This design was run with a modified .lib file in place of the original IHP SG13G2 PDK's. Gate delays, capacitances and power were changed (see the excerpt below), so these are not the results of the original IHP SG13G2. The PDK's .lef, .gds and wire RC files are unchanged.

===== config.mk =====
export PLATFORM = ihp-sg13g2
export DESIGN_NAME = multi_alarm_mode
export DESIGN_NICKNAME = d
export VERILOG_FILES = /design/src/rtl/alarm_pkg.sv /design/src/rtl/alarm_channel.sv /design/src/rtl/multi_alarm_mode.sv
export SDC_FILE = /design/constraint.sdc
export NUM_CORES = 1
export LEC_CHECK = 0
export CORE_ASPECT_RATIO = 1.2
export CORE_MARGIN = 20
export CORE_UTILIZATION = 59
export CTS_BUF_LIST = sg13g2_buf_4 sg13g2_buf_8
export DETAILED_ROUTE_END_ITERATION = 10
export DONT_BUFFER_PORTS = 1
export LIB_FILES = /design/modified/sg13g2_stdcell_typ_1p20V_25C.lib
export PLACE_DENSITY = 0.8
export SLEW_MARGIN = 40
export SYNTH_ARGS = -nofsm -noshare
export SYNTH_HDL_FRONTEND = slang
export SYNTH_SLANG_ARGS = --single-unit

===== constraint.sdc =====
create_clock -name clk -period 2.4 [get_ports clk]
set_input_delay 0 -clock clk [delete_from_list [all_inputs] [get_ports clk]]
set_output_delay 0 -clock clk [all_outputs]
set_load 0.02 [all_outputs]

===== src/rtl/alarm_pkg.sv =====
// alarm_pkg: shared alarm channel state encoding and default time word width
package alarm_pkg;

    localparam int DEFAULT_TIME_W = 20;

    typedef enum logic [1:0] {
        ST_IDLE,
        ST_RINGING,
        ST_SNOOZED
    } alarm_state_t;

endpackage


===== src/rtl/alarm_channel.sv =====
// alarm_channel: one alarm's match edge detection plus its ring/snooze state machine
module alarm_channel
    import alarm_pkg::*;
#(
    parameter int TIME_W        = DEFAULT_TIME_W,
    parameter int RING_CYCLES   = 60_000_000,
    parameter int SNOOZE_CYCLES = 300_000_000
) (
    input  logic              clk,
    input  logic              reset,
    input  logic              en,
    input  logic              clock_mode,
    input  logic              dismiss,
    input  logic              snooze,
    input  logic [TIME_W-1:0] current_time,
    input  logic [TIME_W-1:0] alarm_time,
    output logic              active
);

    localparam int CNT_W = $clog2(RING_CYCLES > SNOOZE_CYCLES ? RING_CYCLES : SNOOZE_CYCLES);
    localparam logic [CNT_W-1:0] RING_LOAD   = CNT_W'(RING_CYCLES - 1);
    localparam logic [CNT_W-1:0] SNOOZE_LOAD = CNT_W'(SNOOZE_CYCLES - 1);

    alarm_state_t     state, state_d;
    logic [CNT_W-1:0] cnt, cnt_d;
    logic             match, match_prev, trigger;

    assign match   = current_time == alarm_time;
    assign trigger = match & ~match_prev & en & clock_mode;

    // State, shared ring/snooze down-counter and previous match flag
    always_ff @(posedge clk or negedge reset) begin
        if (!reset) begin
            state      <= ST_IDLE;
            cnt        <= '0;
            match_prev <= 1'b0;
        end else begin
            state      <= state_d;
            cnt        <= cnt_d;
            match_prev <= match;
        end
    end

    // Next state: disable beats everything, then dismiss > snooze > trigger > timeout
    always_comb begin
        state_d = state;
        cnt_d   = cnt;
        if (!en || dismiss) begin
            state_d = ST_IDLE;
        end else begin
            case (state)
                ST_IDLE: begin
                    if (trigger) begin
                        state_d = ST_RINGING;
                        cnt_d   = RING_LOAD;
                    end
                end
                ST_RINGING: begin
                    if (snooze) begin
                        state_d = ST_SNOOZED;
                        cnt_d   = SNOOZE_LOAD;
                    end else if (cnt == '0) begin
                        state_d = ST_IDLE;
                    end else begin
                        cnt_d = cnt - 1'b1;
                    end
                end
                ST_SNOOZED: begin
                    if (trigger || cnt == '0) begin
                        state_d = ST_RINGING;
                        cnt_d   = RING_LOAD;
                    end else begin
                        cnt_d = cnt - 1'b1;
                    end
                end
                default: state_d = ST_IDLE;
            endcase
        end
    end

    // Ringing flag decoded from the registered state
    always_comb begin
        active = state == ST_RINGING;
    end

endmodule


===== src/rtl/multi_alarm_mode.sv =====
// multi_alarm_mode: button edge detection, edit/display routing and N alarm channels
module multi_alarm_mode
    import alarm_pkg::*;
#(
    parameter int N_ALARMS      = 4,
    parameter int TIME_W        = DEFAULT_TIME_W,
    parameter int RING_CYCLES   = 60_000_000,
    parameter int SNOOZE_CYCLES = 300_000_000,
    localparam int SEL_W        = $clog2(N_ALARMS + 1)
) (
    input  logic                       clk,
    input  logic                       reset,
    input  logic [SEL_W-1:0]           sel,
    input  logic [1:0]                 in_edit_btns,
    input  logic                       dismiss_btn,
    input  logic                       snooze_btn,
    input  logic [N_ALARMS-1:0]        alarm_en,
    input  logic [TIME_W-1:0]          current_time,
    input  logic [N_ALARMS*TIME_W-1:0] alarm_times,
    output logic [1:0]                 clock_edit_btns,
    output logic [2*N_ALARMS-1:0]      alarm_edit_btns,
    output logic [TIME_W-1:0]          display_time,
    output logic [N_ALARMS-1:0]        alarm_active,
    output logic                       alarm
);

    logic [3:0]       btn_s, btn_q, pulse;
    logic [SEL_W-1:0] sel_eff;
    logic             clock_mode;

    // Two-stage button sampling so each press yields one pulse a cycle after it is seen
    always_ff @(posedge clk or negedge reset) begin
        if (!reset) begin
            btn_s <= '0;
            btn_q <= '0;
        end else begin
            btn_s <= {in_edit_btns, dismiss_btn, snooze_btn};
            btn_q <= btn_s;
        end
    end

    assign pulse      = btn_s & ~btn_q;
    assign sel_eff    = (int'(sel) > N_ALARMS) ? '0 : sel;
    assign clock_mode = sel_eff == '0;

    assign clock_edit_btns = clock_mode ? pulse[3:2] : 2'b00;
    assign display_time    = clock_mode ? current_time
                                        : alarm_times[(int'(sel_eff) - 1) * TIME_W +: TIME_W];
    assign alarm           = |alarm_active;

    for (genvar k = 0; k < N_ALARMS; k++) begin : g_ch
        assign alarm_edit_btns[2*k +: 2] = (int'(sel_eff) == k + 1) ? pulse[3:2] : 2'b00;

        alarm_channel #(
            .TIME_W       (TIME_W),
            .RING_CYCLES  (RING_CYCLES),
            .SNOOZE_CYCLES(SNOOZE_CYCLES)
        ) u_ch (
            .clk         (clk),
            .reset       (reset),
            .en          (alarm_en[k]),
            .clock_mode  (clock_mode),
            .dismiss     (pulse[1]),
            .snooze      (pulse[0]),
            .current_time(current_time),
            .alarm_time  (alarm_times[k*TIME_W +: TIME_W]),
            .active      (alarm_active[k])
        );
    end

endmodule


===== ihp-sg13g2_excerpts/config.mk =====
# From ihp-sg13g2/config.mk (excerpt)
# A value set with ?= is a default, which the design's own settings replace.
export DONT_USE_CELLS += \
sg13g2_lgcp_1 \
sg13g2_sighold \
sg13g2_slgcp_1 \
sg13g2_dfrbp_2
export IO_PLACER_V ?= Metal2
export IO_PLACER_H ?= Metal3
export CORE_MARGIN ?= 17.5
export PLACE_DENSITY ?= 0.65
export MIN_ROUTING_LAYER    ?= Metal2
export MAX_ROUTING_LAYER    ?= Metal5

===== ihp-sg13g2_excerpts/tech.lef =====
# From ihp-sg13g2/lef/sg13g2_tech.lef (excerpt)
LAYER Metal2
  TYPE ROUTING ;
  DIRECTION VERTICAL ;
  PITCH 0.48 ;
  WIDTH 0.20 ;
END Metal2
LAYER Metal3
  TYPE ROUTING ;
  DIRECTION HORIZONTAL ;
  PITCH 0.42 ;
  WIDTH 0.20 ;
END Metal3
LAYER Metal4
  TYPE ROUTING ;
  DIRECTION VERTICAL ;
  PITCH 0.48 ;
  WIDTH 0.20 ;
END Metal4
LAYER Metal5
  TYPE ROUTING ;
  DIRECTION HORIZONTAL ;
  PITCH 0.42 ;
  WIDTH 0.20 ;
END Metal5
# From ihp-sg13g2/lef/sg13g2_stdcell.lef (excerpt)
SITE CoreSite
  CLASS CORE ;
  SIZE 0.48 BY 3.78 ;
END CoreSite

===== ihp-sg13g2_excerpts/setRC.tcl =====
# From ihp-sg13g2/setRC.tcl (excerpt)
# Resistance in kohm and capacitance in pF, per um of wire. Final timing uses extracted values instead.
set_layer_rc -layer Metal2 -resistance 2.53519E-03 -capacitance 1.69121E-04
set_layer_rc -layer Metal3 -resistance 1.54329E-03 -capacitance 1.82832E-04
set_layer_rc -layer Metal4 -resistance 6.31424E-04 -capacitance 1.66454E-04
set_layer_rc -layer Metal5 -resistance 6.84051E-04 -capacitance 8.57431E-05
set_wire_rc -signal -resistance 2.07259E-03 -capacitance 1.73072E-04
set_wire_rc -clock -resistance 2.48603E-03 -capacitance 1.44812E-04

===== ihp-sg13g2_excerpts/modified/cells.lib =====
/* modified .lib (not the original values) */
/* An excerpt, not the whole library; the values are the modified ones that the flow read. Cells:
   for some kinds of gate, the type with the most instances after synthesis (run 1). Some cells of
   the worst setup path after synthesis (run 1) are included. Delay tables are given for some arcs
   of that path, cut to the rows and columns near its slews and loads. Where several tables fit an
   arc's edges, the slowest sets its delay; tables that set no delay on this path are left out. The
   other tables are samples, cut to their first index points. Everything else is left out. */
/* /design/modified/sg13g2_stdcell_typ_1p20V_25C.lib (modified) */
library (sg13g2_stdcell_typ_1p20V_25C) {
  delay_model : table_lookup;
  capacitive_load_unit (1,pf);
  leakage_power_unit : "1pW";
  time_unit : "1ns";
  voltage_unit : "1V";
  nom_voltage : 1.2;
  power_lut_template (POWER_7x7ds1) {
    variable_1 : input_transition_time;
    variable_2 : total_output_net_capacitance;
  }
  lu_table_template (TIMING_DELAY_7x7ds1) {
    variable_1 : input_net_transition;
    variable_2 : total_output_net_capacitance;
  }
  power_lut_template (passive_POWER_7x1ds1) {
    variable_1 : input_transition_time;
  }
  cell (sg13g2_a21o_2) {
    area : 14.5152;
    pin (X) {
      direction : "output";
      function : "((A1*A2)+B1)";
      timing () {
        related_pin : "A2";
        timing_sense : positive_unate;
        timing_type : combinational;
        when : "!B1";
        cell_rise (TIMING_DELAY_7x7ds1) {
          index_1 ("0.3294, 0.6408");
          index_2 ("0.001, 0.0468, 0.078");
          values ( \
            "0.192223, 0.276463, 0.321396", \
            "0.250444, 0.340946, 0.386147" \
          );
        }
      }
    }
    pin (A1) {
      direction : "input";
      capacitance : 0.00429012;
    }
    pin (A2) {
      direction : "input";
      capacitance : 0.00428072;
    }
    pin (B1) {
      direction : "input";
      capacitance : 0.00406782;
    }
  }
  cell (sg13g2_a21oi_1) {
    area : 9.072;
    cell_leakage_power : 65.2519;
    pin (Y) {
      direction : "output";
      function : "!((A1*A2)+B1)";
    }
    pin (A1) {
      direction : "input";
      capacitance : 0.0044606;
    }
    pin (A2) {
      direction : "input";
      capacitance : 0.00451325;
    }
    pin (B1) {
      direction : "input";
      capacitance : 0.00425987;
    }
  }
  cell (sg13g2_and2_1) {
    area : 9.072;
    cell_leakage_power : 60.5484;
    pin (X) {
      direction : "output";
      function : "(A*B)";
    }
    pin (A) {
      direction : "input";
      capacitance : 0.00322905;
    }
    pin (B) {
      direction : "input";
      capacitance : 0.00322087;
    }
  }
  cell (sg13g2_and3_1) {
    area : 12.7008;
    pin (X) {
      direction : "output";
      function : "(A*B*C)";
      timing () {
        related_pin : "C";
        timing_sense : positive_unate;
        timing_type : combinational;
        cell_rise (TIMING_DELAY_7x7ds1) {
          index_1 ("0.0186, 0.0966");
          index_2 ("0.001, 0.0234");
          values ( \
            "0.180191, 0.312067", \
            "0.231, 0.364019" \
          );
        }
      }
    }
    pin (A) {
      direction : "input";
      capacitance : 0.00322036;
    }
    pin (B) {
      direction : "input";
      capacitance : 0.0031933;
    }
    pin (C) {
      direction : "input";
      capacitance : 0.00320355;
    }
  }
  cell (sg13g2_buf_1) {
    area : 7.2576;
    cell_leakage_power : 79.4282;
    pin (X) {
      direction : "output";
      function : "A";
    }
    pin (A) {
      direction : "input";
      capacitance : 0.00294241;
    }
  }
  cell (sg13g2_buf_4) {
    area : 14.5152;
    pin (X) {
      direction : "output";
      function : "A";
      timing () {
        related_pin : "A";
        timing_sense : positive_unate;
        timing_type : combinational;
        cell_rise (TIMING_DELAY_7x7ds1) {
          index_1 ("0.0186, 0.0966");
          index_2 ("0.001, 0.0936");
          values ( \
            "0.077949, 0.161119", \
            "0.123818, 0.208289" \
          );
        }
      }
    }
    pin (A) {
      direction : "input";
      capacitance : 0.00481279;
    }
  }
  cell (sg13g2_dfrbpq_1) {
    area : 48.9888;
    cell_leakage_power : 311.415;
    pin (Q) {
      direction : "output";
      function : "IQ";
      timing () {
        related_pin : "CLK";
        timing_sense : non_unate;
        timing_type : rising_edge;
        cell_fall (TIMING_DELAY_7x7ds1) {
          index_1 ("0.0186, 0.0966");
          index_2 ("0.001, 0.0234, 0.039");
          values ( \
            "0.141942, 0.192389, 0.224233", \
            "0.176542, 0.227105, 0.259075" \
          );
        }
      }
    }
    pin (CLK) {
      direction : "input";
      capacitance : 0.00310204;
      internal_power () {
        rise_power (passive_POWER_7x1ds1) {
          index_1 ("0.0186, 0.0966");
          values ( \
            "0.0142504, 0.013752" \
          );
        }
      }
    }
    pin (D) {
      direction : "input";
      capacitance : 0.00158997;
    }
    pin (RESET_B) {
      direction : "input";
      capacitance : 0.00569706;
    }
    ff (IQ,IQN) {
      clear : "RESET_B'";
      clocked_on : "CLK";
      next_state : "D";
    }
  }
  cell (sg13g2_inv_1) {
    area : 5.4432;
    cell_leakage_power : 55.4428;
    pin (Y) {
      direction : "output";
      function : "!(A)";
      timing () {
        related_pin : "A";
        timing_sense : negative_unate;
        timing_type : combinational;
        cell_rise (TIMING_DELAY_7x7ds1) {
          index_1 ("0.0186, 0.0966");
          index_2 ("0.001, 0.0234, 0.039");
          values ( \
            "0.0341374, 0.140929, 0.212707", \
            "0.0661234, 0.211449, 0.286088" \
          );
        }
      }
    }
    pin (A) {
      direction : "input";
      capacitance : 0.00387106;
    }
  }
  cell (sg13g2_mux2_1) {
    area : 18.144;
    cell_leakage_power : 152.73;
    pin (X) {
      direction : "output";
      function : "(!S*A0)+(S*A1)";
      timing () {
        related_pin : "S";
        timing_sense : negative_unate;
        timing_type : combinational;
        when : "(A0 * !A1)";
        cell_fall (TIMING_DELAY_7x7ds1) {
          index_1 ("0.0186, 0.0966");
          index_2 ("0.001, 0.0234");
          values ( \
            "0.248107, 0.366384", \
            "0.307866, 0.426015" \
          );
        }
      }
    }
    pin (A0) {
      direction : "input";
      capacitance : 0.00289177;
    }
    pin (A1) {
      direction : "input";
      capacitance : 0.00299999;
    }
    pin (S) {
      direction : "input";
      capacitance : 0.00525232;
    }
  }
  cell (sg13g2_nand2_1) {
    area : 7.2576;
    cell_leakage_power : 46.31;
    pin (Y) {
      direction : "output";
      function : "!(A*B)";
    }
    pin (A) {
      direction : "input";
      capacitance : 0.00363627;
    }
    pin (B) {
      direction : "input";
      capacitance : 0.00375243;
    }
  }
  cell (sg13g2_nand4_1) {
    area : 10.8864;
    pin (Y) {
      direction : "output";
      function : "!(A*B*C*D)";
      timing () {
        related_pin : "B";
        timing_sense : negative_unate;
        timing_type : combinational;
        cell_fall (TIMING_DELAY_7x7ds1) {
          index_1 ("0.3294, 0.6408");
          index_2 ("0.001, 0.0234");
          values ( \
            "0.173445, 0.44753", \
            "0.219174, 0.559359" \
          );
        }
      }
    }
    pin (A) {
      direction : "input";
      capacitance : 0.0036175;
    }
    pin (B) {
      direction : "input";
      capacitance : 0.00379303;
    }
    pin (C) {
      direction : "input";
      capacitance : 0.00381663;
    }
    pin (D) {
      direction : "input";
      capacitance : 0.00377917;
    }
  }
  cell (sg13g2_nor2_1) {
    area : 7.2576;
    cell_leakage_power : 79.6066;
    pin (Y) {
      direction : "output";
      function : "!(A+B)";
    }
    pin (A) {
      direction : "input";
      capacitance : 0.00307109;
    }
    pin (B) {
      direction : "input";
      capacitance : 0.00294825;
    }
  }
  cell (sg13g2_nor4_2) {
    area : 21.7728;
    pin (Y) {
      direction : "output";
      function : "!(A+B+C+D)";
      timing () {
        related_pin : "B";
        timing_sense : negative_unate;
        timing_type : combinational;
        cell_rise (TIMING_DELAY_7x7ds1) {
          index_1 ("0.174, 0.3294, 0.6408");
          index_2 ("0.001, 0.0468");
          values ( \
            "0.232806, 0.673753", \
            "0.268525, 0.736969", \
            "0.311623, 0.849444" \
          );
        }
      }
    }
    pin (A) {
      direction : "input";
      capacitance : 0.00581647;
    }
    pin (B) {
      direction : "input";
      capacitance : 0.00577433;
    }
    pin (C) {
      direction : "input";
      capacitance : 0.00572878;
    }
    pin (D) {
      direction : "input";
      capacitance : 0.00558931;
    }
  }
  cell (sg13g2_o21ai_1) {
    area : 9.072;
    cell_leakage_power : 64.5864;
    pin (Y) {
      direction : "output";
      function : "!((A1+A2)*B1)";
      timing () {
        related_pin : "A1";
        timing_sense : negative_unate;
        timing_type : combinational;
        cell_rise (TIMING_DELAY_7x7ds1) {
          index_1 ("0.0186, 0.0966");
          index_2 ("0.001, 0.0234, 0.039");
          values ( \
            "0.0735256, 0.24599, 0.364082", \
            "0.104883, 0.281635, 0.400039" \
          );
        }
      }
      internal_power () {
        related_pin : "B1";
        rise_power (POWER_7x7ds1) {
          index_1 ("0.0186, 0.0966, 0.174");
          index_2 ("0.001, 0.0234");
          values ( \
            "0.00150174, 0.00195714", \
            "0.00136574, 0.00174785", \
            "0.00149723, 0.00161957" \
          );
        }
      }
    }
    pin (A1) {
      direction : "input";
      capacitance : 0.00380985;
    }
    pin (A2) {
      direction : "input";
      capacitance : 0.00377488;
    }
    pin (B1) {
      direction : "input";
      capacitance : 0.00362688;
    }
  }
  cell (sg13g2_or2_1) {
    area : 9.072;
    cell_leakage_power : 97.6607;
    pin (X) {
      direction : "output";
      function : "(A+B)";
    }
    pin (A) {
      direction : "input";
      capacitance : 0.00338219;
    }
    pin (B) {
      direction : "input";
      capacitance : 0.00314705;
    }
  }
  cell (sg13g2_or3_2) {
    area : 14.5152;
    pin (X) {
      direction : "output";
      function : "(A+B+C)";
      timing () {
        related_pin : "C";
        timing_sense : positive_unate;
        timing_type : combinational;
        cell_rise (TIMING_DELAY_7x7ds1) {
          index_1 ("0.0186, 0.0966, 0.174");
          index_2 ("0.001, 0.0468, 0.078");
          values ( \
            "0.0854397, 0.178399, 0.234535", \
            "0.137968, 0.232401, 0.288671", \
            "0.17322, 0.270919, 0.327175" \
          );
        }
      }
    }
    pin (A) {
      direction : "input";
      capacitance : 0.0035424;
    }
    pin (B) {
      direction : "input";
      capacitance : 0.00345451;
    }
    pin (C) {
      direction : "input";
      capacitance : 0.00328349;
    }
  }
  cell (sg13g2_xnor2_1) {
    area : 14.5152;
    cell_leakage_power : 163.604;
    pin (Y) {
      direction : "output";
      function : "!(A^B)";
      timing () {
        related_pin : "A";
        timing_sense : non_unate;
        timing_type : combinational;
        cell_rise (TIMING_DELAY_7x7ds1) {
          index_1 ("0.0186, 0.0966, 0.174");
          index_2 ("0.001, 0.0234");
          values ( \
            "0.0614676, 0.210649", \
            "0.0925897, 0.246999", \
            "0.111923, 0.278395" \
          );
        }
      }
      internal_power () {
        related_pin : "B";
        rise_power (POWER_7x7ds1) {
          index_1 ("0.0186, 0.0966, 0.174");
          index_2 ("0.001, 0.0234, 0.039");
          values ( \
            "0.0116934, 0.0116448, 0.0113795", \
            "0.0111977, 0.0114294, 0.0113731", \
            "0.0112059, 0.0114499, 0.0113691" \
          );
        }
      }
    }
    pin (A) {
      direction : "input";
      capacitance : 0.00550935;
    }
    pin (B) {
      direction : "input";
      capacitance : 0.00498654;
    }
  }
}

Results with the modified .lib:
After elaboration in Yosys (flattened, before gate mapping)
Index checks and enable logic that the tools add are counted.

storage, ports and cells
  bits in registers = 136
  input port bits = 113
  word-level logic and storage cells = 165

cells by class
  shifts and indexed selects = 1
  reductions and logical operators = 34
  $lt $le $gt $ge = 1
  equal/unequal tests = 36
  bitwise operators = 22
  multipliers = 1
  add/subtract/negate cells = 5
  mux-type cells = 51

operators by type and width
  operator                                               number
  two-way mux 29 bit                                     16
  case mux 29 bit (3 select lines)                       4
  zero test 29 bit                                       4
  subtractor 29 x 1 -> 29 bit, second input constant     4
  == test 20 bit                                         4
  indexed part select 80 x 10 -> 20 bit                  1
  two-way mux 2 bit                                      25
  inequality test 3 x 1 -> 1 bit, second input constant  8
  case mux 2 bit (3 select lines)                        4
  two-way mux 20 bit                                     1
  inequality test 4 bit, second input constant           4
  AND reduction 4 bit                                    4
  AND 1 bit                                              12
  inequality test 3 bit, second input constant           4
  AND reduction 3 bit                                    4
  nonzero test 3 bit                                     4
  == test 3 bit, second input constant                   3
  == test 2 x 1 -> 1 bit, second input constant          4
  == test 2 bit, second input constant                   4
  zero test 2 bit                                        4
  logical OR 1 bit                                       8
  multiplier 4 x 4 -> 8 bit, second input constant       1
  inequality test 2 x 1 -> 1 bit, second input constant  4
  NOT 1 bit                                              8
  other kinds (9)                                        12

Depth between registers and ports, before layout
Gate-level depths: netlist (run 1).

  depth after elaboration = 8
  mapped depth = 12
  mapped depth without buffers = 8

Cells and area by module
A second synthesis (run 1) with hierarchy kept.

unflattened totals
  cells, all modules = 1148
  area total of the unflattened synthesis = 17398.3 um^2

by module, submodules not included
  module                             cells each  sequential area each (um^2)  instances  area each (um^2)
  alarm_channel at g_ch[1].u_ch ...  233         1567.6                       3          3646.7
  alarm_channel at g_ch[0].u_ch      245         1567.6                       1          3808.4
  multi_alarm_mode                   204         391.9                        1          2649.7

Least setup slack after synthesis (run 1)
OpenSTA, ideal clock, no wires.

  kind = flip-flop to flip-flop
  start = register g_ch[2].u_ch.cnt[8]
  end = register g_ch[2].u_ch.cnt[3]
  library setup time = 0.121 ns
  arrival time = 2.378 ns
  stages on the path, launching flop included = 9
  slack = -0.098 ns
  data required time = 2.279 ns
  buffers on the path = 1
  cells stage by stage = dfrbpq_1 > nor4_2 > nand4_1 > nor4_2 > a21o_2 > and3_1 > buf_4 > or3_2 > mux2_1

between the ends
  word-level cells in the longest chain between the ends = 4
  elaborated cells between the ends (all ways) = 6
  those cells by class = eq/ne: 1; mux: 2; reduce/logical: 3

RTL lines
  what                              RTL line                                  RTL
  from (decl)                       alarm_channel.sv:25                       logic [CNT_W-1:0] cnt, cnt_d;
  from (signal assigned)            alarm_channel.sv:39                       cnt <= cnt_d;
  zero test 29 bit (*)              alarm_channel.sv:62, alarm_channel.sv:69
  logical OR 1 bit                  alarm_channel.sv:69                       if (trigger || cnt == '0) begin
  two-way mux 29 bit                alarm_channel.sv:69
  case mux 29 bit (3 select lines)  alarm_channel.sv:51                       case (state)

Every way passes the cells marked *; elsewhere a longest branch is shown, timed or not.
A chain may end at the register's enable or synchronous reset.

Worst setup path in the final report (run 1)
  start = register g_ch[2].u_ch.cnt[24]
  end = register g_ch[2].u_ch.cnt[7]

Same word-level chain as after synthesis.

Use of the excerpt's cells after synthesis (run 1)
instances and area
  cell                           number  area of all instances (um^2)
  o21ai_1                        144     1306.4
  dfrbpq_1                       136     6662.5
  nor2_1                         112     812.9
  nand2_1                        101     733.0
  xnor2_1                        91      1320.9
  a21oi_1                        89      807.4
  buf_1                          55      399.2
  inv_1                          49      266.7
  nand4_1                        42      457.2
  and2_1                         33      299.4
  mux2_1                         28      508.0
  or2_1                          23      208.7
  and3_1                         12      152.4
  nor4_2                         6       130.6
  buf_4                          4       58.1
  or3_2                          2       29.0
  a21o_2                         1       14.5
  types not in the excerpt (19)  309     3415.5
  total                          1237    17582.4

Cell delays on the worst setup path before layout (run 1)
OpenSTA, ideal clock, no wires.

start of the path
  kind = flip-flop to flip-flop
  clock arrival at the launching flip-flop = 0.0000 ns

arc by arc
  cell      arc       edge in and out  slew at the input (ns)  fanout  load (pF)  arc delay (ns)  output arrival (ns)
  dfrbpq_1  CLK to Q  rise to fall     0.0000                  5       0.0206     0.1778          0.1778
  nor4_2    A to Y    fall to rise     0.0650                  5       0.0180     0.3588          0.5366
  nand4_1   B to Y    rise to fall     0.3316                  4       0.0150     0.3458          0.8824
  nor4_2    B to Y    fall to rise     0.2797                  5       0.0266     0.5135          1.3959
  a21o_2    A2 to X   rise to rise     0.4622                  2       0.0072     0.2288          1.6247
  and3_1    C to X    rise to rise     0.0445                  1       0.0050     0.2208          1.8455
  buf_4     A to X    rise to rise     0.0709                  4       0.0295     0.1345          1.9800
  or3_2     C to X    rise to rise     0.0527                  2       0.0092     0.1252          2.1052
  mux2_1    S to X    rise to fall     0.0461                  1       0.0016     0.2724          2.3776

at the end point
  arrival time = 2.3776 ns
  data required time = 2.2794 ns
  slack = -0.0982 ns

Results with the modified .lib:
==> results of run 1 <==
sequential cells by signal, indices dropped and copies added, names as in the netlist:
register and cells:
btn_q 4, btn_s 4, g_ch.u_ch.cnt 116, g_ch.u_ch.match_prev 4, g_ch.u_ch.state 8
worst max-delay path, stage by stage (launching register included):
cell	delay, ps
dfrbpq_1	210
or4_1	340
nand3b_1	230
nor4_2	320
a21o_2	190
and3_1	260
buf_1	140
buf_2	170
nor2_2	120
buf_4	130
a22oi_1	80
worst paths after layout:
kind	cells past startpoint	slack, ps	end
max	10	90	g_ch[2].u_ch.cnt[7]
min	2	10	g_ch[1].u_ch.state[0]
max reg2reg	10	90	g_ch[2].u_ch.cnt[7]
min reg2reg	0	190	btn_q[2]
max in group asynchronous	4	1190	g_ch[3].u_ch.cnt[0]
min in group asynchronous	2	440	g_ch[3].u_ch.cnt[25]
synthesized netlist by cell type, types with 4 or more instances:
cell type / number / area, um2
xnor2_1: 91 / 1320
buf_1: 55 / 399
mux2_1: 28 / 508
and2_1: 33 / 299
a22oi_1: 26 / 282
nand3_1: 47 / 426
dfrbpq_1: 136 / 6660
o21ai_1: 144 / 1310
a221oi_1: 18 / 261
nor2b_1: 14 / 127
a21o_1: 18 / 229
nor3_1: 48 / 435
nor2_2: 4 / 43.5
nor4_2: 6 / 131
buf_2: 14 / 127
inv_1: 49 / 267
nand2_1: 101 / 733
and3_1: 12 / 152
and4_1: 4 / 58.1
or4_1: 8 / 116
or2_1: 23 / 209
or3_1: 19 / 241
buf_4: 4 / 58.1
nor3_2: 4 / 65.3
nor2_1: 112 / 813
nand4_1: 42 / 457
a21oi_1: 89 / 807
nand3b_1: 11 / 140
nor4_1: 26 / 283
nand2b_1: 38 / 345
metrics by stage:
step	util [%]	total power, W	instances	setup slack, ps
after floorplan	-	0.00416	1237	-6.83
after global placement	61.7	0.00418	1292	-41.0
after detailed placement	61.7	0.00418	1292	-44.2
after CTS	66.7	0.00638	1365	24.3
after global routing	68.0	0.00656	1382	-37.8
final	68.0	0.00641	1382	94.3
power by group through the flow:
| stage | combinational (W) | sequential (W) | clock [W] |
|---|---|---|---|
| 2_1_floorplan | 0.000240 | 0.00392 | 0 |
| 3_3_place_gp | 0.000263 | 0.00392 | 0 |
| 3_5_place_dp | 0.000266 | 0.00392 | 0 |
| 4_1_cts | 0.000275 | 0.00388 | 0.00222 |
| 5_1_grt | 0.000341 | 0.00388 | 0.00234 |
| 6_report | 0.000319 | 0.00388 | 0.00221 |
area by class of cell:
cell class,count,share of cell area [%]
timing repair buffer,164,7.34
clock inverter,8,0.220
clock buffer,49,5.85
inverter,50,1.39
sequential,136,33.7
multi-input combinational,975,51.5
routing by layer:
metal	global-route usage, %	share of wire, %
Metal2	31.2	53
Metal3	16.2	39
Metal4	0.795	8.0
Metal5	0	0.12
what timing repair did:
action                     4_1_cts  5_1_grt
hold buffers                     8        4
setup endpoints to repair        9       83
setup buffers                    8       13
resized for setup                4       23
hold endpoints to repair       147       78
pin swaps                        3       18
cells by family (layout without fill, tap and decap cells):
kind of cell	Yosys count	after routing	synth area share (%)
simple gates	554	554	29.0
compound gates	299	299	16.7
flops	136	136	37.9
buf+inv	126	271	5.28
xor+xnor	91	91	7.51
mux	31	31	3.54
==> results.toml, run 1 <==
[drt]
detail_route.first_pass.iterations = 5
drtIter0Drc = 854
dr_wl_metal4_um = 3210
finalWirelength_um = 40200
metal3_length_um = 15800
num_vias = 9863
drtAntennaViolNets = 0
wl_per_cell_um = 29.1
metal2_length_um = 21100
post-route-drc-count = 0
via_per_inst = 7.14

[final_layout]
multi_input_area_um2 = 10200
layout_commonest_cell = "o21ai_1"
drive_gt1_share_pct = 8.39
area_growth_pct = 12.4
fin_nets = 1489
final_cell_mix = "o21ai_1 (144), dfrbpq_1 (136), buf_1 (131)"
diodes = 0
fill_cells = 1410
finalInstanceArea_um2 = 19800
seqCellArea_um2 = 6660

[outcome]
run_status = "finished, violations left"
failed_checks = "max-fanout violations"

[timing]
clock_skew_ps = 12.8
fin_tns_setup_ps = 0
fanout_violations = 3
setup_viol = 0
hold_viol = 0
whs_ps = 13.5
fmax_mhz = 434
slew_viol_final = 0
relSlewSlack_pct = 73.4
min_period_over_period_pct = 96.1
min_period_ps = 2310
worst_pin_slew_ps = 666

[critical_path]
worstPathRequired_ps = 2640
worst_setup_path_end_kind = "register"
r2r-start = "g_ch[2].u_ch.cnt[24]"
cp_data_arrival_time_ps = 2550
cp_max_fo = 8
crit_type = "register to register"
start_kind = "register"
startpoint = "g_ch[2].u_ch.cnt[24]"

[clocking]
cts_tree = "done"
cts_root_buf = "buf_8"
clk_path_buf_depth = 3
cts.clk_slew.worst_paths_ps = 30
numCtsBuffers = 49
clk_latency_ps = 370
clkSinkCount = 136
htreeDepth = 5

[synthesis]
synthFlopType = "dfrbpq_1"
seq_area_frac_synth_pct = 37.9
syn_inst = 1237
synthesis.area_um2 = 17600
syn_nets = 1350
synth-seq-cells = 136
ys_warn_count = 1
synth.avg_cell_area_um2 = 14.2
yosysUniqueCellTypes = 36

[global_route]
first_global_vias = 9213
grt-ovfl-total = 0
grt_max_degree = 137
grt_pass1_wl_um = 61400
antenna_found_initial = 0
grt_usage_pct = 11.6

[worst_hold_path]
min_path_type = "primary input to register"
hp-start = "alarm_en[1]"

[floorplan]
dieArea_um2 = 45300
die_y_um = 229
die_width_um = 198
core_um2 = 29100
n_tap_cell = 0
start_util_pct = 60.5
io_pins = 148
core.rowCount = 49

[power_and_ir_drop]
pwr-share-comb_pct = 5.0
power.share.sequential_pct = 60.6
p_int_w = 0.00537
clock_power_share_pct = 34.4
switching_share_pct = 16.2
leakage_nw = 569
p_switching_w = 0.00104
powerDensity_nw_per_um2 = 324
peakVddDrop_v = 0.00673

[placement]
place_area_um2 = 17900
portBuffers = 0
globalplace.congestion = 0.628
hpwlAfterDp_um = 30100

[run]
drv_cap = 0
Note: power is estimated with default switching activity, not from simulation.
==> run 2, diff against run 1 <==
--- a/config.mk
+++ b/config.mk
@@ -13,6 +13,7 @@
 export DONT_BUFFER_PORTS = 1
 export LIB_FILES = /design/modified/sg13g2_stdcell_typ_1p20V_25C.lib
 export PLACE_DENSITY = 0.8
+export REMOVE_ABC_BUFFERS = 1
 export SLEW_MARGIN = 40
 export SYNTH_ARGS = -nofsm -noshare
 export SYNTH_HDL_FRONTEND = slang
Results with the modified .lib:
==> results.toml, run 2 (synthesis results as in run 1) <==
[floorplan]
core_um2 = 29100
die_y_um = 229
dieArea_um2 = 45300
die_width_um = 198
start_util_pct = 60.5
core.rowCount = 49
io_pins = 148
n_tap_cell = 0

[global_route]
first_global_vias = 9301
grt-ovfl-total = 0
antenna_found_initial = 0
grt_usage_pct = 11.2
grt_max_degree = 137
grt_pass1_wl_um = 59600

[timing]
min_period_ps = 2310
slew_viol_final = 0
clock_skew_ps = 9.32
hold_viol = 0
fmax_mhz = 434
whs_ps = 34.1
fanout_violations = 3
relSlewSlack_pct = 76.2
setup_viol = 0
fin_tns_setup_ps = 0
min_period_over_period_pct = 96.1
worst_pin_slew_ps = 597

[final_layout]
layout_commonest_cell = "o21ai_1"
diodes = 0
area_growth_pct = 11.2
fin_nets = 1472
finalInstanceArea_um2 = 19500
final_cell_count_no_fill = 1365
fill_cells = 1433
reg_top3 = "g_ch.u_ch.cnt (116), g_ch.u_ch.state (8)"
top_register = "g_ch.u_ch.cnt"
largest_register_ffs = 116
drive_gt1_share_pct = 8.06
final_cell_mix = "o21ai_1 (144), dfrbpq_1 (132), buf_1 (117)"

[drt]
wl_per_cell_um = 28.1
metal2_length_um = 18100
num_vias = 9686
drtAntennaViolNets = 0
via_per_inst = 7.10
metal3_length_um = 17200
detail_route.first_pass.iterations = 5
drtIter0Drc = 675
finalWirelength_um = 38400
post-route-drc-count = 0
dr_wl_metal4_um = 2980

[critical_path]
cp_max_fo = 5
start_kind = "register"
worstPathRequired_ps = 2650
crit_type = "register to register"
cp_data_arrival_time_ps = 2550
worst_setup_path_end_kind = "register"

[clocking]
cts_root_buf = "buf_8"
htreeDepth = 5
cts.clk_slew.worst_paths_ps = 30
clk_path_buf_depth = 3
cts_tree = "done"
clk_latency_ps = 370
numCtsBuffers = 49
clkSinkCount = 136

[outcome]
failed_checks = "max-fanout violations"
run_status = "finished, violations left"

[power_and_ir_drop]
power_w = 0.00640
powerDensity_nw_per_um2 = 327
peakVddDrop_v = 0.00685
leakage_nw = 580

[placement]
place_area_um2 = 17800
hpwlAfterDp_um = 29100
dp.cells = 1279
portBuffers = 0
globalplace.congestion = 0.695

[worst_hold_path]
min_path_type = "primary input to register"

[run]
drv_cap = 0
-- run 2: changes by cell type in the layout (fill, tap and decap cells not counted), sizes merged --
cell	delta
buf	-17
-- run 2: where the power goes --
| group | internal [W] | switching, W |
|---|---|---|
| logic | 0.000137 | 0.000181 |
| registers | 0.00388 | 0.00000197 |
| clock network | 0.00135 | 0.000843 |
-- run 2: area by class of cell --
class	count	area, um2	area share, %
clock inverters	8	43.5	0.223
inverters	50	274	1.40
multi-input cells	975	10100	51.7
flip-flops and latches	136	6670	34.1
clock buffers	49	1160	5.91
repair buffers	147	1310	6.68
-- run 2: worst paths after layout --
check / cells after the start / start / slack [ps] / to
max in group asynchronous: 4 / reset / 1280 / g_ch[1].u_ch.cnt[6]
min in group asynchronous: 2 / reset / 410 / g_ch[0].u_ch.state[0]
setup / recovery: 8 / g_ch[1].u_ch.cnt[3] / 90 / g_ch[1].u_ch.cnt[16]
hold / removal: 4 / current_time[6] / 30 / g_ch[0].u_ch.match_prev
setup reg to reg: 8 / g_ch[1].u_ch.cnt[3] / 90 / g_ch[1].u_ch.cnt[16]
hold reg to reg: 0 / btn_s[1] / 190 / btn_q[1]
-- run 2: worst max-delay path: stages (launching register included) --
cell	delay (ps)
dfrbpq_2	170
nor4_2	250
nand4_1	200
buf_2	170
or4_1	320
o21ai_1	170
and3_2	390
or3_1	200
mux2_1	310
-- run 2: metrics by stage --
stage,setup WS (ps),util (%)
CTS,32.1,66.1
global route,-8.90,67.2
global placement,83.9,61.4
detailed placement,-56.6,61.4
floorplan,-764,-
finish,94.6,67.2
-- run 2: metal layers --
metal | vias up | part of all wire [%] | GRT usage, %
Metal4 | 22 | 7.8 | 0.735
Metal1 | 4735 | - | -
Metal2 | 4394 | 47 | 27.4
Metal3 | 535 | 45 | 17.8
Metal5 | - | 0.36 | 0
-- run 2: timing repair --
action | in CTS | in global routing
resized for setup | 3 | 19
hold buffers | 8 | 4
pin swaps | 1 | 20
endpoints found under the setup margin | 28 | 86
endpoints found under the hold margin | 147 | 83
setup buffers | 2 | 15
==> run 3, diff against run 2 <==
--- a/config.mk
+++ b/config.mk
@@ -6,7 +6,7 @@
 export NUM_CORES = 1
 export LEC_CHECK = 0
 export CORE_ASPECT_RATIO = 1.2
-export CORE_MARGIN = 20
+export CORE_MARGIN = 30
 export CORE_UTILIZATION = 59
 export CTS_BUF_LIST = sg13g2_buf_4 sg13g2_buf_8
 export DETAILED_ROUTE_END_ITERATION = 10
@@ -14,6 +14,7 @@
 export LIB_FILES = /design/modified/sg13g2_stdcell_typ_1p20V_25C.lib
 export PLACE_DENSITY = 0.8
 export REMOVE_ABC_BUFFERS = 1
+export SKIP_CTS_REPAIR_TIMING = 1
 export SLEW_MARGIN = 40
 export SYNTH_ARGS = -nofsm -noshare
 export SYNTH_HDL_FRONTEND = slang
Results with the modified .lib:
==> results.toml, run 3 (synthesis results as in run 1) <==
[floorplan]
io_pins = 148
die_width_um = 218
dieArea_um2 = 54200
core.rowCount = 49
core_um2 = 29100
die_y_um = 249
start_util_pct = 60.5
n_tap_cell = 0

[placement]
hpwlAfterDp_um = 30300
globalplace.congestion = 0.673
dp.cells = 1280
portBuffers = 0
pre_cts_slack_ps = -31.1

[outcome]
run_status = "finished, violations left"
failed_checks = "max-fanout violations"

[timing]
rsz0062_at_grt = "true"
min_period_ps = 2350
min_period_over_period_pct = 97.8
fanout_violations = 4
clock_skew_ps = 12.0
fin_tns_setup_ps = 0
setup_viol = 0
fmax_mhz = 426
slew_viol_final = 0
worst_pin_slew_ps = 677
fin_ws_ps = 53.5
hold_viol = 0
whs_ps = 15.6
relSlewSlack_pct = 73.0

[clocking]
cts.clk_slew.worst_paths_ps = 30
cts_tree = "done"
numCtsBuffers = 49
clkSinkCount = 136
clk_latency_ps = 370
clk_path_buf_depth = 3
htreeDepth = 5
cts_root_buf = "buf_8"

[global_route]
grt_max_degree = 137
antenna_found_initial = 0
grt_usage_pct = 9.34
first_global_vias = 9078
grt-ovfl-total = 0
grt_pass1_wl_um = 60100

[drt]
num_vias = 9706
drtAntennaViolNets = 0
drtIter0Drc = 732
finalWirelength_um = 40000
wl_per_cell_um = 29.2
detail_route.first_pass.iterations = 5
post-route-drc-count = 0
via_per_inst = 7.10

[final_layout]
final_cell_mix = "o21ai_1 (144), dfrbpq_1 (133), nor2_1 (111)"
final_cell_count_no_fill = 1367
area_growth_pct = 11.6
diodes = 0
fin_nets = 1474
fill_cells = 1403
reg_top3 = "g_ch.u_ch.cnt (116), g_ch.u_ch.state (8)"
largest_register_ffs = 116
top_register = "g_ch.u_ch.cnt"
multi_input_area_um2 = 10100
drive_gt1_share_pct = 8.49
seqCellArea_um2 = 6670
layout_commonest_cell = "o21ai_1"

[worst_hold_path]
hp-start = "current_time[10]"
min_path_type = "primary input to register"
hold_path_depth = 4
min_to = "g_ch[0].u_ch.match_prev"

[power_and_ir_drop]
power_w = 0.00642
powerDensity_nw_per_um2 = 327
leakage_nw = 579
peakVddDrop_v = 0.00420

[critical_path]
rrSetupSlack_ps = 50
r2r-end = "g_ch[1].u_ch.cnt[16]"
worstPathRequired_ps = 2650
startpoint = "g_ch[1].u_ch.cnt[3]"
start_kind = "register"
crit_type = "register to register"
cp_max_fo = 5
worst_setup_path_end_kind = "register"
rr_worst_depth = 8
r2r-start = "g_ch[1].u_ch.cnt[3]"
cp_data_arrival_time_ps = 2590

[run]
drv_cap = 0
-- run 3: cell types whose count changed in the layout (fill, tap and decap cells not counted), moves of 2 or more --
cell and delta:
buf_1 -7, nor3_2 +2, buf_8 +2, nor4_1 +3
nor4_2 -3, nor2b_2 -2, nor3_1 -2, nor2b_1 +2
buf_2 +6
-- run 3: report_power, final --
group	internal (W)	switching, W
Sequential	0.00388	0.00000175
Clock	0.00135	0.000860
Combinational	0.000139	0.000186
-- run 3: worst max path at each step --
stage,endpoint,slack [ps],cells past startpoint
global route,g_ch[1].u_ch.cnt[16],-100,8
detailed placement,g_ch[1].u_ch.cnt[5],-30,7
finish,g_ch[1].u_ch.cnt[16],50,8
CTS,g_ch[1].u_ch.cnt[5],-110,7
floorplan,g_ch[1].u_ch.cnt[9],-760,7
global placement,g_ch[1].u_ch.cnt[5],10,7
-- run 3: routing by layer --
metal	up-vias	wire (um)	track usage [%]
Metal3	436	18100	15.1
Metal4	14	2560	0.265
Metal5	-	100	0
Metal1	4740	-	-
Metal2	4516	19200	22.8
-- run 3: layout make-up --
| type | instances | area share, % |
|---|---|---|
| repair buffers | 149 | 7.15 |
| clock buffers | 49 | 5.89 |
| clock inverters | 8 | 0.222 |
| flip-flops and latches | 136 | 34.0 |
| inverters | 50 | 1.40 |
| multi-input cells | 975 | 51.4 |
-- run 3: worst max-delay path, stage by stage (launching register included) --
cell and delay [ps]:
dfrbpq_2 180, nor4_2 290, nand4_1 200, buf_2 160, or4_1 310, o21ai_1 190, and3_2 400, or3_1 200
mux2_1 300
-- run 3: per-stage QoR --
stage          area (um2)  utilization, %
6_report            19600            67.5
5_1_grt             19600            67.5
4_1_cts             19100            65.6
3_5_place_dp        17900            61.5
3_3_place_gp        17900            61.5
2_1_floorplan       16900               -
